## config.mk

```make
export PLATFORM = asap7
export DESIGN_NAME = dev_fifo_port
export DESIGN_NICKNAME = d
export VERILOG_FILES = /design/src/rtl/dev_fifo_port.sv
export SDC_FILE = /design/constraint.sdc
export NUM_CORES = 1
export LEC_CHECK = 0
export BUFFER_PORTS_ARGS = -buffer_cell BUFx3_ASAP7_75t_R
export CORE_ASPECT_RATIO = 1.75
export CORE_UTILIZATION = 60
export CORNER = WC
export CTS_CLUSTER_DIAMETER = 25
export CTS_CLUSTER_SIZE = 24
export DETAILED_ROUTE_END_ITERATION = 10
export PLACE_DENSITY = 0.79
export SLEW_MARGIN = 20
export SYNTH_ARGS = -nofsm -noshare
export SYNTH_HDL_FRONTEND = slang
export SYNTH_SLANG_ARGS = --single-unit
```

## constraint.sdc

```tcl
# times in ps, capacitances in fF
create_clock -name clk -period 500 [get_ports clk]
set_input_delay 75 -clock clk [delete_from_list [all_inputs] [get_ports clk]]
set_output_delay 75 -clock clk [all_outputs]
set_load 5 [all_outputs]
```

## src/rtl/dev_fifo_port.sv

```systemverilog
// Keyboard/screen device port: a DEPTH-entry RX and TX FIFO per direction, each with an
// 8-bit CSR (4 ena, 3 of, 2 dba, 1 io, 0 ie), a registered CPU port and a combined irq.
module dev_fifo_port #(
    parameter int DW    = 8,
    parameter int DEPTH = 4,
    parameter int AW    = $clog2(DEPTH)
) (
    input  logic          clk,
    input  logic          rst,
    input  logic          in_valid,
    input  logic [DW-1:0] in_data,
    output logic          out_valid,
    output logic [DW-1:0] out_data,
    input  logic          out_ready,
    input  logic [1:0]    cpu_addr,
    input  logic          cpu_wr,
    input  logic          cpu_rd,
    input  logic [DW-1:0] cpu_wdata,
    output logic [DW-1:0] cpu_rdata,
    output logic          irq
);

    typedef logic [AW:0]   ptr_t;
    typedef logic [DW-1:0] word_t;

    typedef enum logic [1:0] {
        ADDR_KB_DATA  = 2'b00,
        ADDR_KB_CSR   = 2'b01,
        ADDR_SCR_DATA = 2'b10,
        ADDR_SCR_CSR  = 2'b11
    } addr_e;

    // FIFO storage and pointers
    word_t rx_mem_q [DEPTH];
    word_t rx_mem_d [DEPTH];
    word_t tx_mem_q [DEPTH];
    word_t tx_mem_d [DEPTH];
    ptr_t  rx_wr_q, rx_wr_d, rx_rd_q, rx_rd_d;
    ptr_t  tx_wr_q, tx_wr_d, tx_rd_q, tx_rd_d;

    // CSR state bits
    logic  kb_ena_q, kb_ena_d, kb_ie_q, kb_ie_d, kb_of_q, kb_of_d;
    logic  scr_ena_q, scr_ena_d, scr_ie_q, scr_ie_d, scr_of_q, scr_of_d;

    word_t cpu_rdata_q, cpu_rdata_d;
    logic  irq_q, irq_d;

    // Status and strobes
    logic  rx_empty, rx_full, tx_empty, tx_full;
    logic  rx_pop, rx_push_req, rx_push, rx_ovf;
    logic  tx_pop, tx_push_req, tx_push, tx_ovf;
    logic  wr_kb_csr, wr_scr_csr;
    logic  wbit_ena, wbit_of, wbit_ie;
    logic [7:0] kb_csr, scr_csr;
    addr_e addr;

    always_comb begin
        addr     = addr_e'(cpu_addr);

        rx_empty = (rx_wr_q == rx_rd_q);
        rx_full  = (rx_wr_q[AW] != rx_rd_q[AW]) && (rx_wr_q[AW-1:0] == rx_rd_q[AW-1:0]);
        tx_empty = (tx_wr_q == tx_rd_q);
        tx_full  = (tx_wr_q[AW] != tx_rd_q[AW]) && (tx_wr_q[AW-1:0] == tx_rd_q[AW-1:0]);

        out_valid = scr_ena_q && !tx_empty;
        out_data  = tx_empty ? '0 : tx_mem_q[tx_rd_q[AW-1:0]];

        // A pop in the same cycle frees the slot, so a push into a full FIFO is still taken.
        rx_pop      = cpu_rd && (addr == ADDR_KB_DATA) && !rx_empty;
        rx_push_req = in_valid && kb_ena_q;
        rx_push     = rx_push_req && (!rx_full || rx_pop);
        rx_ovf      = rx_push_req && rx_full && !rx_pop;

        tx_pop      = out_valid && out_ready;
        tx_push_req = cpu_wr && (addr == ADDR_SCR_DATA) && scr_ena_q;
        tx_push     = tx_push_req && (!tx_full || tx_pop);
        tx_ovf      = tx_push_req && tx_full && !tx_pop;

        wr_kb_csr  = cpu_wr && (addr == ADDR_KB_CSR);
        wr_scr_csr = cpu_wr && (addr == ADDR_SCR_CSR);
        wbit_ena   = |(8'(cpu_wdata) & 8'h10);
        wbit_of    = |(8'(cpu_wdata) & 8'h08);
        wbit_ie    = |(8'(cpu_wdata) & 8'h01);

        kb_csr  = {3'b000, kb_ena_q,  kb_of_q,  !rx_empty, 1'b0, kb_ie_q};
        scr_csr = {3'b000, scr_ena_q, scr_of_q, !tx_full,  1'b1, scr_ie_q};
    end

    always_comb begin
        rx_mem_d = rx_mem_q;
        rx_wr_d  = rx_wr_q;
        rx_rd_d  = rx_rd_q;
        if (rx_push) begin
            rx_mem_d[rx_wr_q[AW-1:0]] = in_data;
            rx_wr_d = rx_wr_q + 1'b1;
        end
        if (rx_pop) begin
            rx_rd_d = rx_rd_q + 1'b1;
        end
    end

    always_comb begin
        tx_mem_d = tx_mem_q;
        tx_wr_d  = tx_wr_q;
        tx_rd_d  = tx_rd_q;
        if (tx_push) begin
            tx_mem_d[tx_wr_q[AW-1:0]] = cpu_wdata;
            tx_wr_d = tx_wr_q + 1'b1;
        end
        if (tx_pop) begin
            tx_rd_d = tx_rd_q + 1'b1;
        end
    end

    // Overflow set is applied after the write-1-to-clear so a coincident overflow wins.
    always_comb begin
        kb_ena_d  = kb_ena_q;
        kb_ie_d   = kb_ie_q;
        kb_of_d   = kb_of_q;
        scr_ena_d = scr_ena_q;
        scr_ie_d  = scr_ie_q;
        scr_of_d  = scr_of_q;
        if (wr_kb_csr) begin
            kb_ena_d = wbit_ena;
            kb_ie_d  = wbit_ie;
            if (wbit_of) begin
                kb_of_d = 1'b0;
            end
        end
        if (wr_scr_csr) begin
            scr_ena_d = wbit_ena;
            scr_ie_d  = wbit_ie;
            if (wbit_of) begin
                scr_of_d = 1'b0;
            end
        end
        if (rx_ovf) begin
            kb_of_d = 1'b1;
        end
        if (tx_ovf) begin
            scr_of_d = 1'b1;
        end
    end

    always_comb begin
        cpu_rdata_d = cpu_rdata_q;
        if (cpu_rd) begin
            unique case (addr)
                ADDR_KB_DATA:  cpu_rdata_d = rx_empty ? '0 : rx_mem_q[rx_rd_q[AW-1:0]];
                ADDR_KB_CSR:   cpu_rdata_d = DW'(kb_csr);
                ADDR_SCR_DATA: cpu_rdata_d = '0;
                ADDR_SCR_CSR:  cpu_rdata_d = DW'(scr_csr);
                default:       cpu_rdata_d = '0;
            endcase
        end
        irq_d = (kb_ie_q && !rx_empty) || (scr_ie_q && !tx_full);
    end

    always_ff @(posedge clk) begin
        if (rst) begin
            rx_mem_q    <= '{default: '0};
            tx_mem_q    <= '{default: '0};
            rx_wr_q     <= '0;
            rx_rd_q     <= '0;
            tx_wr_q     <= '0;
            tx_rd_q     <= '0;
            kb_ena_q    <= 1'b0;
            kb_ie_q     <= 1'b0;
            kb_of_q     <= 1'b0;
            scr_ena_q   <= 1'b0;
            scr_ie_q    <= 1'b0;
            scr_of_q    <= 1'b0;
            cpu_rdata_q <= '0;
            irq_q       <= 1'b0;
        end else begin
            rx_mem_q    <= rx_mem_d;
            tx_mem_q    <= tx_mem_d;
            rx_wr_q     <= rx_wr_d;
            rx_rd_q     <= rx_rd_d;
            tx_wr_q     <= tx_wr_d;
            tx_rd_q     <= tx_rd_d;
            kb_ena_q    <= kb_ena_d;
            kb_ie_q     <= kb_ie_d;
            kb_of_q     <= kb_of_d;
            scr_ena_q   <= scr_ena_d;
            scr_ie_q    <= scr_ie_d;
            scr_of_q    <= scr_of_d;
            cpu_rdata_q <= cpu_rdata_d;
            irq_q       <= irq_d;
        end
    end

    assign cpu_rdata = cpu_rdata_q;
    assign irq       = irq_q;

endmodule

```

Yosys cells after proc, flatten, opt, wreduce, memory -nomap -nowiden
Index checks and enable logic that the tools add are counted.
Storage, ports and cells
  bits of input ports: 24
  register bits after elaboration: 91
  word-level logic and storage cells: 100
Operators by class
  $add $sub $neg: 4
  $lt $le $gt $ge: 6
  muxes and demuxes: 20
  reduce and logical (&&, ||, !) cells: 37
  bitwise gates (word level): 4
  eq/ne operators: 9
Operator list (count)
  bitwise mux 32 bit: 2
  2-to-1 mux 8 bit: 8
  binary-select mux 8 bit (select 2 bit): 2
  demux 8 bit (select 2 bit): 2
  one-hot mux 8 bit (4 select lines): 1
  logical AND 1 bit: 21
  adder 3 x 1 -> 3 bit, second input constant: 4
  greater-or-equal comparator 3 bit, second input constant: 4
  NOT 2 -> 3 bit: 4
  nonzero test 2 bit: 4
  equality test 3 bit: 2
  logical NOT 1 bit: 6
  less-than comparator 3 x 1 -> 1 bit, second input constant: 2
  2-to-1 mux 1 bit: 5
  equality test 2 bit: 2
  equality test 2 bit, second input constant: 2
  AND reduction 2 bit: 2
  logical OR 1 bit: 3
  equality test 2 x 1 -> 1 bit, second input constant: 1
  logical NOT 2 bit: 1
  inequality test 1 bit: 2

Longest topological paths before layout
Gate-level depths: netlist (run 1).
  depth after elaboration: 8
  mapped depth: 10
  depth with buffers taken out: 5

Worst setup path after synthesis (run 1)
OpenSTA, ideal clock, no wires.
  path kind: reg-to-reg
  start: reg rx_rd_q[1]
  end: reg rx_wr_q[2]
  path slack: 46.6 ps
  buffers on the path: 2
  data arrival time: 425.3 ps
  period minus slack after synthesis: 453.4 ps
  setup time: 28.1 ps
  stages on the path, launching flop included: 8
  required time: 471.9 ps
  cell sequence: DFFHQNx1 > XNOR2x2 > OA211x2 > AO21x1 > BUFx3 > BUFx3 > XOR2x2 > AND2x2
On the way
  word-level cells in the longest chain between the ends: 5
  elaborated cells on any way between the ends: 8
RTL lines
  start, declared: RTL line 38  | ptr_t rx_wr_q, rx_wr_d, rx_rd_q, rx_rd_d;
  start signal, assigned: RTL line 179  | rx_rd_q <= rx_rd_d;
  equality test 3 bit / equality test 2 bit (equally long branches): RTL line 60, 61
  logical NOT 1 bit / logical AND 1 bit (equally long branches): RTL line 69, 61
  logical AND 1 bit / logical NOT 1 bit (equally long branches): RTL line 69, 71
  logical OR 1 bit *: RTL line 71  | rx_push = rx_push_req && (!rx_full || rx_pop);
  logical AND 1 bit *: RTL line 71
  end signal, assigned: RTL line 178  | rx_wr_q <= rx_wr_d;
  end, declared: RTL line 38
Every way passes the cells marked *; elsewhere a longest branch is shown, timed or not.
A chain may end at the register's enable or synchronous reset.

Final worst setup path (run 1)
  start: reg tx_rd_q[1]
  end: out out_data[5]
On the way
  word-level cells in the longest chain between the ends: 5
  elaborated cells on any way between the ends: 6
RTL lines
  start, declared: RTL line 39  | ptr_t tx_wr_q, tx_wr_d, tx_rd_q, tx_rd_d;
  start signal, assigned: RTL line 181  | tx_rd_q <= tx_rd_d;
  NOT 2 -> 3 bit (not written as such): RTL line 66  | out_data = tx_empty ? '0 : tx_mem_q[tx_rd_q[AW-1:0]];
  binary-select mux 8 bit (select 2 bit): RTL line 66
  2-to-1 mux 8 bit (not written as such) (2 in series): RTL line 66
  2-to-1 mux 8 bit *: RTL line 66
  end, declared: RTL line 13  | output logic [DW-1:0] out_data,
Every way passes the cells marked *; elsewhere a longest branch is shown, timed or not. The select of a mux whose other input is x is not followed.

==> qor.yml, run 1 <==
outcome: "completed"
reg2reg_depth: 5
core-area_um2: 117
clkPwrFrac_pct: 39.3
instances_no_fill: 638
pwr-share-comb_pct: 7.1
vdd_drop_max_uv: 1570
insertion_delay_ps: 97
drtPass1Iterations: 3
ys_seq_area_share_pct: 37.0
synth_area_um2: 71.7
grt_overflow: 0
synthCells: 569
path_clk_slew_ps: 44
start_util_pct: 61.0
grt_pass1_wl_um: 1900
reg2reg_setup_slack_ps: 35
syn_nets: 593
dpl.hpwl_um: 835
yosys_warnings: 1
endpoint_kind: "primary output"
fp.dieH_um: 16.5
synth_area_per_cell_um2: 0.126
grt_util_all_layers_pct: 8.57
hold_class: "in -> reg"
post-route-period-util_pct: 97.3
clock_sinks: 91
grt_max_degree: 55
wl_um: 1160
critPathRequiredTime_ps: 425
post_drt_wl_per_cell_um: 1.82
drc: 0
htree_levels: 3
m2_length_um: 414
swShare_pct: 24.0
die_w_um: 10.3
ys_ff_latch: 91
timing.rr.start: "rx_wr_q[1]"
rsz0062_at_grt: "false"
leakagePower_uw: 1.06
p_seq_share_pct: 53.6
port_buffers: 41
ant_nets: 0
wl_m4_um: 52
tritoncts: "built"
vias: 4311
whs_endpoint: "cpu_rdata[1]"
relSlewSlack_pct: 30.3
place_congestion: 0.515
power_per_cell_area_nw_per_um2: 4390
worstMarginPinSlew_ps: 223
period_minus_slack_ps: 486
ios: 42
ys_types: 29
antenna_cells: 0
power.switching_uw: 77.3
intPower_uw: 244
hold_viol_final: 0
drt_iter0_markers: 100
vias_per_cell: 6.76
wl_m3_um: 662
dieArea_um2: 169
cts.path.max_buffers: 2
arrival_ps: 412
fin_skew_ps: 6.79
holdCritStartpoint: "rst"
cts_buffers: 9
clockRootBuffer: "BUFx4"
grt_pass1_vias: 4128
drv_slew: 0
hold_depth: 3
fmax_ghz: 2.06
worstPathMaxFanout: 34
crit_path_start_kind: "register"
fin_tns_setup_ps: 0
crit_type: "reg -> out"
worstReg2RegEnd: "rx_mem_q[30]"
final_cell_mix: "NAND2x1 (92), OA211x2 (91), DFFHQNx1 (90)"
nNetsFinal: 551
mostFrequentLayoutCell: "NAND2x1"
final_layout_size_suffix_gt1_share_pct: 43.6
setup_viol: 0
dp.cells: 618
area_growth_pct: 2.34
rows: 53
drv_cap: 0
per-stage QoR:
step	utilization [%]	hold WS, ps	setup WS [ps]	area, um^2	total power, uW
global placement	59.7	77.0	56.4	70.1	203
CTS	62.2	13.7	0.964	73.0	323
detailed placement	59.7	78.0	45.0	70.1	203
finish	62.5	16.5	13.5	73.4	322
floorplan	-	67.4	46.6	71.7	197
global route	62.5	11.3	0.475	73.4	330
registers in the layout, summed over array words and instances, names as in the netlist:
register / count
scr_ena_q: 1
scr_ie_q: 1
rx_mem_q: 32
scr_of_q: 1
tx_wr_q: 3
kb_ie_q: 1
tx_rd_q: 3
cpu_rdata: 8
kb_ena_q: 1
irq: 1
rx_rd_q: 3
rx_wr_q: 3
tx_mem_q: 32
kb_of_q: 1
worst max-delay path, stage by stage, from the launching register on:
cell and delay (ps):
DFFHQNx2 110, BUFx10 58, NAND2x1 28, OA211x2 42, OA21x2 31, BUFx3 34
synthesized netlist by cell type:
library cell / count / share of area (%)
OR2x2: 12 / 1.5
AND4x1: 2 / 0.28
OR3x1: 2 / 0.24
OA21x2: 17 / 2.4
XOR2x2: 5 / 1.1
XNOR2x1: 2 / 0.49
AO221x1: 3 / 0.61
NAND3x1: 1 / 0.22
BUFx3: 26 / 3.2
OAI22x1: 6 / 1.2
OAI21x1: 7 / 1.1
BUFx6f: 10 / 2.0
AO211x2: 3 / 0.98
DFFHQNx1: 91 / 37
INVx1: 47 / 2.9
BUFx4f: 4 / 0.65
OR4x1: 7 / 1.0
AND3x1: 10 / 1.2
XNOR2x2: 8 / 1.8
BUFx2: 68 / 6.9
AOI21x1: 1 / 0.16
OA211x2: 91 / 15
OR5x1: 2 / 0.33
XOR2x1: 1 / 0.24
AO21x1: 24 / 2.9
AND2x2: 22 / 2.7
NAND2x1: 92 / 11
NOR2x1: 4 / 0.49
AOI221x1: 1 / 0.28
cells by family after synthesis:
kind of cell	count (synthesis)	share of synthesized area (%)
DFF	91	37.0
xor gates and xnor gates	16	3.64
buffers and inverters	155	15.6
AOI/OAI and AO/OA	153	24.5
and+or+nand+nor	154	19.2
what timing repair did:
item                                   in CTS  in global routing
setup buffers                               0                  3
gates resized for setup                     4                  3
pin swaps                                   0                  0
endpoints found under the hold margin       2                  0
setup endpoints to repair                   9                  9
hold buffers                                1                  0
worst max-delay path by stage:
stage / start / endpoint / cells past startpoint
finish: tx_rd_q[1] / out_data[5] / 5
global route: tx_wr_q[2] / out_valid / 4
CTS: tx_rd_q[1] / out_data[4] / 5
detailed placement: rx_wr_q[1] / rx_mem_q[24] / 5
global placement: rx_wr_q[1] / rx_mem_q[29] / 5
floorplan: rx_rd_q[1] / rx_wr_q[2] / 7
cell type report:
class | count | area [um^2]
sequential | 91 | 26.6
fill | 608 | 44.1
timing repair buffer | 55 | 4.86
tap | 106 | 3.09
clock buffer | 11 | 1.79
clock inverter | 5 | 0.933
multi-input combinational | 323 | 34.1
inverter | 47 | 2.07
routing by layer:
layer | share of wire (%) | GRT usage, % | up-vias
M1 | - | - | 1764
M3 | 57 | 20.1 | 153
M2 | 36 | 16.4 | 2361
M5 | 2.9 | 2.44 | 0
M6 | 0 | 0 | 0
M7 | 0 | 0 | -
M4 | 4.5 | 2.25 | 33
power by group through the flow:
stage               Combinational (uW)  Sequential [uW]  Clock, uW
floorplan                         17.5              180          0
global placement                  22.5              180          0
detailed placement                22.7              180          0
CTS                               23.0              173        128
global route                      23.9              173        133
finish                            22.9              173        127
Note: power is estimated with default switching activity, not from simulation.
==> inputs of run 2 (changes only) <==
--- a/config.mk
+++ b/config.mk
@@ -13,6 +13,7 @@
 export CTS_CLUSTER_SIZE = 24
 export DETAILED_ROUTE_END_ITERATION = 10
 export PLACE_DENSITY = 0.79
+export REMOVE_ABC_BUFFERS = 1
 export SLEW_MARGIN = 20
 export SYNTH_ARGS = -nofsm -noshare
 export SYNTH_HDL_FRONTEND = slang
==> qor.yml, run 2 (synthesized netlist as in run 1, its figures left out) <==
outcome: "completed"
period_minus_slack_ps: 487  # +0.605 ps
cp_slowest_cell: "DFFHQNx2"
fp.dieH_um: 16.5  # unchanged
worstReg2RegEnd: "rx_mem_q[12]"
rows: 53  # unchanged
drv_slew: 0  # unchanged
whs_ps: 20.2  # +3.69 ps
drv_cap: 0  # unchanged
hold_depth: 3  # unchanged
instances_no_fill: 638  # unchanged
reg2reg_depth: 5  # unchanged
setup_viol: 0  # unchanged
drc: 0  # unchanged
post_drt_wl_per_cell_um: 1.84  # +0.69%
ios: 42  # unchanged
post-route-period-util_pct: 97.4  # +0.12 points
die_w_um: 10.3  # unchanged
fmax_ghz: 2.05  # -0.12%
hold_class: "in -> reg"
insertion_delay_ps: 97  # about the same
crit_type: "reg -> out"
critPathMaxStageDelay_ps: 109  # about the same
path_clk_slew_ps: 42  # -2 ps
final_layout_size_suffix_gt1_share_pct: 43.6  # unchanged
hold_viol_final: 0  # unchanged
crit_path_start_kind: "register"
grt_max_degree: 42  # -24%
port_buffers: 41  # unchanged
drt_iter0_markers: 148  # +48%
dp.cells: 619  # +0.16%
cts_buffers: 9  # unchanged
path_cells: "BUFx10 > NAND2x1 > OA211x2 > OA21x2 > BUFx3"
vias_per_cell: 6.77  # +0.19%
ant_nets: 0  # unchanged
area_growth_pct: 1.50
critPathRequiredTime_ps: 425  # about the same
vias: 4319  # +0.19%
clock_sinks: 91  # unchanged
endpoint_kind: "primary output"
place_area_um2: 70.2  # +0.10%
holdCritStartpoint: "rst"
dieArea_um2: 169  # unchanged
tritoncts: "built"
nNetsFinal: 551  # unchanged
cts.path.max_buffers: 2  # unchanged
clockRootBuffer: "BUFx4"
dpl.hpwl_um: 853  # +2.2%
reg2reg_setup_slack_ps: 37  # +3 ps
arrival_ps: 412  # about the same
mostFrequentLayoutCell: "NAND2x1"
wl_um: 1170  # +0.69%
grt_pass1_vias: 4261  # +3.2%
fin_skew_ps: 7.47  # +0.676 ps
power.total_uw: 306  # -5.1%
worstMarginPinSlew_ps: 217  # -6.06 ps
timing.rr.start: "rx_wr_q[1]"
relSlewSlack_pct: 32.2  # +1.9 points
path_delay_family: "flip-flops"
power_per_cell_area_nw_per_um2: 4200  # -4.3%
worstPathMaxFanout: 34  # unchanged
leakagePower_uw: 1.05  # -0.96%
worst-path-buf-inv: 2  # unchanged
grt_util_all_layers_pct: 8.68  # +0.11 points
final_cell_mix: "NAND2x1 (92), OA211x2 (91), DFFHQNx1 (90)"
antenna_cells: 0  # unchanged
start_util_pct: 61.0  # unchanged
vdd_drop_max_uv: 1750  # +11%
htree_levels: 3  # unchanged
fin_tns_setup_ps: 0  # unchanged
grt_pass1_wl_um: 1910  # +0.53%
grt_overflow: 0  # unchanged
rsz0062_at_grt: "false"
drtPass1Iterations: 4  # +1
whs_endpoint: "cpu_rdata[1]"
place_congestion: 0.547  # +6.2%
core-area_um2: 117  # unchanged
stdcell_area_um2: 72.8  # -0.81%
[run 2: cell count changes in the layout (fill, tap and decap cells not counted), sizes merged]
cell | before | now
INV | 50 | 51
CKINVDC | 2 | 1
[run 2: worst register-to-register path: stages (launching register included)]
cell	delay [ps]
DFFHQNx1	111
XNOR2x2	68
OA211x2	69
AO21x1	104
NAND2x1	42
OA211x2	46
[run 2: per-stage QoR]
step	utilization [%]	setup slack [ps]
2_1_floorplan	-	-122
3_5_place_dp	59.7	51.9
5_1_grt	62.0	4.19
3_3_place_gp	59.7	58.1
4_1_cts	61.8	0.338
6_report	62.0	12.9
[run 2: layout make-up]
type,instances,area (um^2)
multi-input cells,323,34.1
flip-flops and latches,91,26.6
clock buffers,11,1.43
fillers,632,44.7
inverters,47,2.07
well taps,106,3.09
repair buffers,55,4.84
clock inverters,5,0.714
[run 2: routing by layer]
layer | GRT usage (%) | wire [um]
M2 | 16.3 | 421
M3 | 20.5 | 655
M4 | 2.13 | 68
M5 | 2.68 | 27
M6 | 0 | 0
M7 | 0 | 0
[run 2: how the worst max path moves through the flow]
| stage | from | end | slack (ps) | cells after the start |
|---|---|---|---|---|
| after floorplan | tx_rd_q[1] | tx_mem_q[24] | -122 | 4 |
| after global placement | rx_wr_q[0] | rx_mem_q[23] | 58 | 5 |
| after detailed placement | rx_wr_q[1] | rx_mem_q[17] | 52 | 5 |
| after CTS | tx_rd_q[1] | out_data[5] | 0.3 | 5 |
| after global routing | tx_rd_q[1] | out_data[4] | 4 | 5 |
| final | tx_rd_q[1] | out_data[4] | 13 | 5 |
[run 2: timing repair]
action,4_1_cts,5_1_grt
setup endpoints to repair,9,9
gates resized for setup,4,2
setup buffers,0,2
endpoints found under the hold margin,1,0
hold buffers,1,0
gates cloned,0,0
[run 2: where the power goes]
group	total, uW	leakage (uW)	internal [uW]	switching, uW
Combinational	22.9	0.782	10.3	11.8
Sequential	173	0.231	171	1.62
Clock	110	0.0343	47.9	62.2
==> inputs of run 3 (changes only) <==
--- a/config.mk
+++ b/config.mk
@@ -5,14 +5,15 @@
 export SDC_FILE = /design/constraint.sdc
 export NUM_CORES = 1
 export LEC_CHECK = 0
+export ABC_AREA = 1
 export BUFFER_PORTS_ARGS = -buffer_cell BUFx3_ASAP7_75t_R
 export CORE_ASPECT_RATIO = 1.75
-export CORE_UTILIZATION = 60
+export CORE_UTILIZATION = 61
 export CORNER = WC
 export CTS_CLUSTER_DIAMETER = 25
 export CTS_CLUSTER_SIZE = 24
 export DETAILED_ROUTE_END_ITERATION = 10
-export PLACE_DENSITY = 0.79
+export PLACE_DENSITY = 0.8
 export REMOVE_ABC_BUFFERS = 1
 export SLEW_MARGIN = 20
 export SYNTH_ARGS = -nofsm -noshare
==> qor.yml, run 3 <==
power_per_cell_area_nw_per_um2: 3820  # -9.1%
leakagePower_uw: 1.17  # +12%
p_seq_share_pct: 53.1  # -3.4 points
relSlewSlack_pct: 52.2  # +20 points
utilization_pct: 69.5  # +7.6 points
fmax_ghz: 2.06  # +0.31%
drv_slew: 0  # unchanged
htree_levels: 3  # unchanged
reg2reg_depth: 7  # +2
hold_depth: 3  # unchanged
port_buffers: 41  # unchanged
synthTopCellsByArea: "DFFHQNx1 (35%), NOR2x1 (13%), OAI21x1 (11%), NOR2x2 (6.4%), INVx1 (6.2%)"
worstPathMaxFanout: 11  # -68%
vdd_drop_max_uv: 1780  # +1.6%
arrival_ps: 411  # -2 ps
drv_cap: 0  # unchanged
final_cell_mix: "NOR2x1 (112), INVx1 (104), DFFHQNx1 (91)"
grt_util_all_layers_pct: 9.62  # +0.95 points
cp_slowest_cell: "DFFHQNx1"
path_delay_family: "buffers and inverters"
pwr-share-comb_pct: 8.7  # +1.2 points
period_minus_slack_ps: 486  # -1.53 ps
outcome: "completed"
stdcell_area_um2: 84.8  # +17%
grt_pass1_wl_um: 2170  # +14%
rows: 54  # +1.9%
synthCells: 621  # +9.1%
clkPwrFrac_pct: 38.1  # +2.1 points
endpoint_kind: "primary output"
dp.cells: 761  # +23%
crit_type: "reg -> out"
setup_viol: 0  # unchanged
intPower_uw: 244  # +6.7%
hold_class: "in -> reg"
swShare_pct: 24.2  # -0.53 points
synthArstFlopShare_pct: 0  # unchanged
dpl.hpwl_um: 1060  # +24%
grt_pass1_vias: 4909  # +15%
cts_buffers: 9  # unchanged
synth_area_um2: 75.6  # +5.4%
path_clk_slew_ps: 43  # about the same
start_util_pct: 61.9  # +0.88 points
ios: 42  # unchanged
drc: 0  # unchanged
hold_buffers: 0  # -1
place_area_um2: 81.8  # +17%
yosys_warnings: 1  # unchanged
cts.path.max_buffers: 2  # unchanged
hold_viol_final: 0  # unchanged
wl_um: 1310  # +12%
ys_seq_area_share_pct: 35.1  # -1.9 points
core-area_um2: 122  # +3.9%
mostFrequentLayoutCell: "NOR2x1"
die_w_um: 10.4  # +1.5%
worstMarginPinSlew_ps: 153  # -64.1 ps
fp.dieH_um: 16.7  # +1.6%
drtPass1Iterations: 3  # -1
critPathMaxStageDelay_ps: 97  # -11 ps
path_cells: "BUFx6f > INVx2 > BUFx3 > OA21x2 > OA21x2 > BUFx3"
dieArea_um2: 174  # +3.1%
worst-path-buf-inv: 4  # +2
ys_types: 25  # -14%
power.switching_uw: 78.4  # +3.7%
post-route-period-util_pct: 97.1  # -0.31 points
crit_cells: 6  # +1
vias: 4865  # +13%
synth_area_per_cell_um2: 0.122  # -3.4%
yosys_most_used_dff: "DFFHQNx1"
ant_nets: 0  # unchanged
synth.top_cell.area_share_pct: 35.1  # -1.9 points
instances_no_fill: 780  # +22%
vias_per_cell: 6.24  # -7.9%
grt_max_degree: 29  # -31%
yosysTopAreaCell: "DFFHQNx1"
nNetsFinal: 691  # +25%
drt_iter0_markers: 91  # -39%
synth_most_common_cell: "NOR2x1"
post_drt_wl_per_cell_um: 1.68  # -8.6%
final_layout_size_suffix_gt1_share_pct: 27.4  # -16 points
synth_commonest_cells: "NOR2x1 (115), INVx1 (107), DFFHQNx1 (91)"
critPathRequiredTime_ps: 425  # about the same
antenna_cells: 0  # unchanged
clockRootBuffer: "BUFx4"
insertion_delay_ps: 96  # -2 ps
area_growth_pct: 12.3
clock_sinks: 91  # unchanged
crit_path_start_kind: "register"
grt_overflow: 0  # unchanged
rsz0062_at_grt: "false"
ys_ff_latch: 91  # unchanged
place_congestion: 0.574  # +4.9%
fin_skew_ps: 7.08  # -0.383 ps
tritoncts: "built"
[run 3: tightest hold or removal path, stage by stage]
cell	delay, ps
BUFx3	28
NOR2x1	18
NOR2x1	16
[run 3: timing repair]
item	4_1_cts	5_1_grt
endpoints found under the hold margin	0	0
pin swaps	1	2
setup buffers	3	0
gates resized for setup	9	3
endpoints found under the setup margin	8	9
[run 3: stage by stage]
| stage | worst slack, ps | TNS (ps) | hold slack (ps) | total power (uW) |
|---|---|---|---|---|
| floorplan | -340 | -23967 | 66.3 | 197 |
| global placement | 31.9 | 0 | 97.6 | 208 |
| detailed placement | 19.3 | 0 | 99.2 | 208 |
| CTS | 0.572 | 0 | 13.0 | 325 |
| global route | 0.386 | 0 | 10.5 | 331 |
| finish | 14.4 | 0 | 15.0 | 324 |
[run 3: final timing paths]
check                    start            to  slack [ps]
setup / recovery    tx_rd_q[0]   out_data[3]          14
setup reg to reg    rx_wr_q[0]   rx_mem_q[8]          30
hold reg to reg   tx_mem_q[24]  tx_mem_q[24]          99
hold / removal    cpu_wdata[2]  tx_mem_q[10]          15
[run 3: per-layer routing]
| metal | share of wire (%) | track usage [%] | routed length, um |
|---|---|---|---|
| M2 | 31 | 16.1 | 401 |
| M3 | 62 | 24.7 | 807 |
| M4 | 4.6 | 1.68 | 60 |
| M5 | 3.0 | 3.04 | 39 |
| M6 | 0 | 0 | 0 |
| M7 | 0 | 0 | 0 |
[run 3: area by class of cell]
cell class,instances,area (um^2)
clock buffer,13,1.98
clock inverter,3,0.467
fill,672,37.2
inverter,107,4.77
multi-input combinational,397,42.7
sequential,91,26.5
tap,108,3.15
timing repair buffer,61,5.28
[run 3: kinds of logic after synthesis]
kind of cell	after synthesis	share of synthesized area, %
simple gates	198	26.7
buf+inv	133	8.72
flops	91	35.1
compound gates	187	26.9
xor+xnor	12	2.57
[run 3: power groups by stage]
stage                     clock (uW)  sequential, uW  combinational (uW)
after floorplan                    0             180                17.4
after global placement             0             180                27.9
after detailed placement           0             180                28.1
after CTS                        124             172                28.4
after global routing             129             172                29.6
final                            123             172                28.3
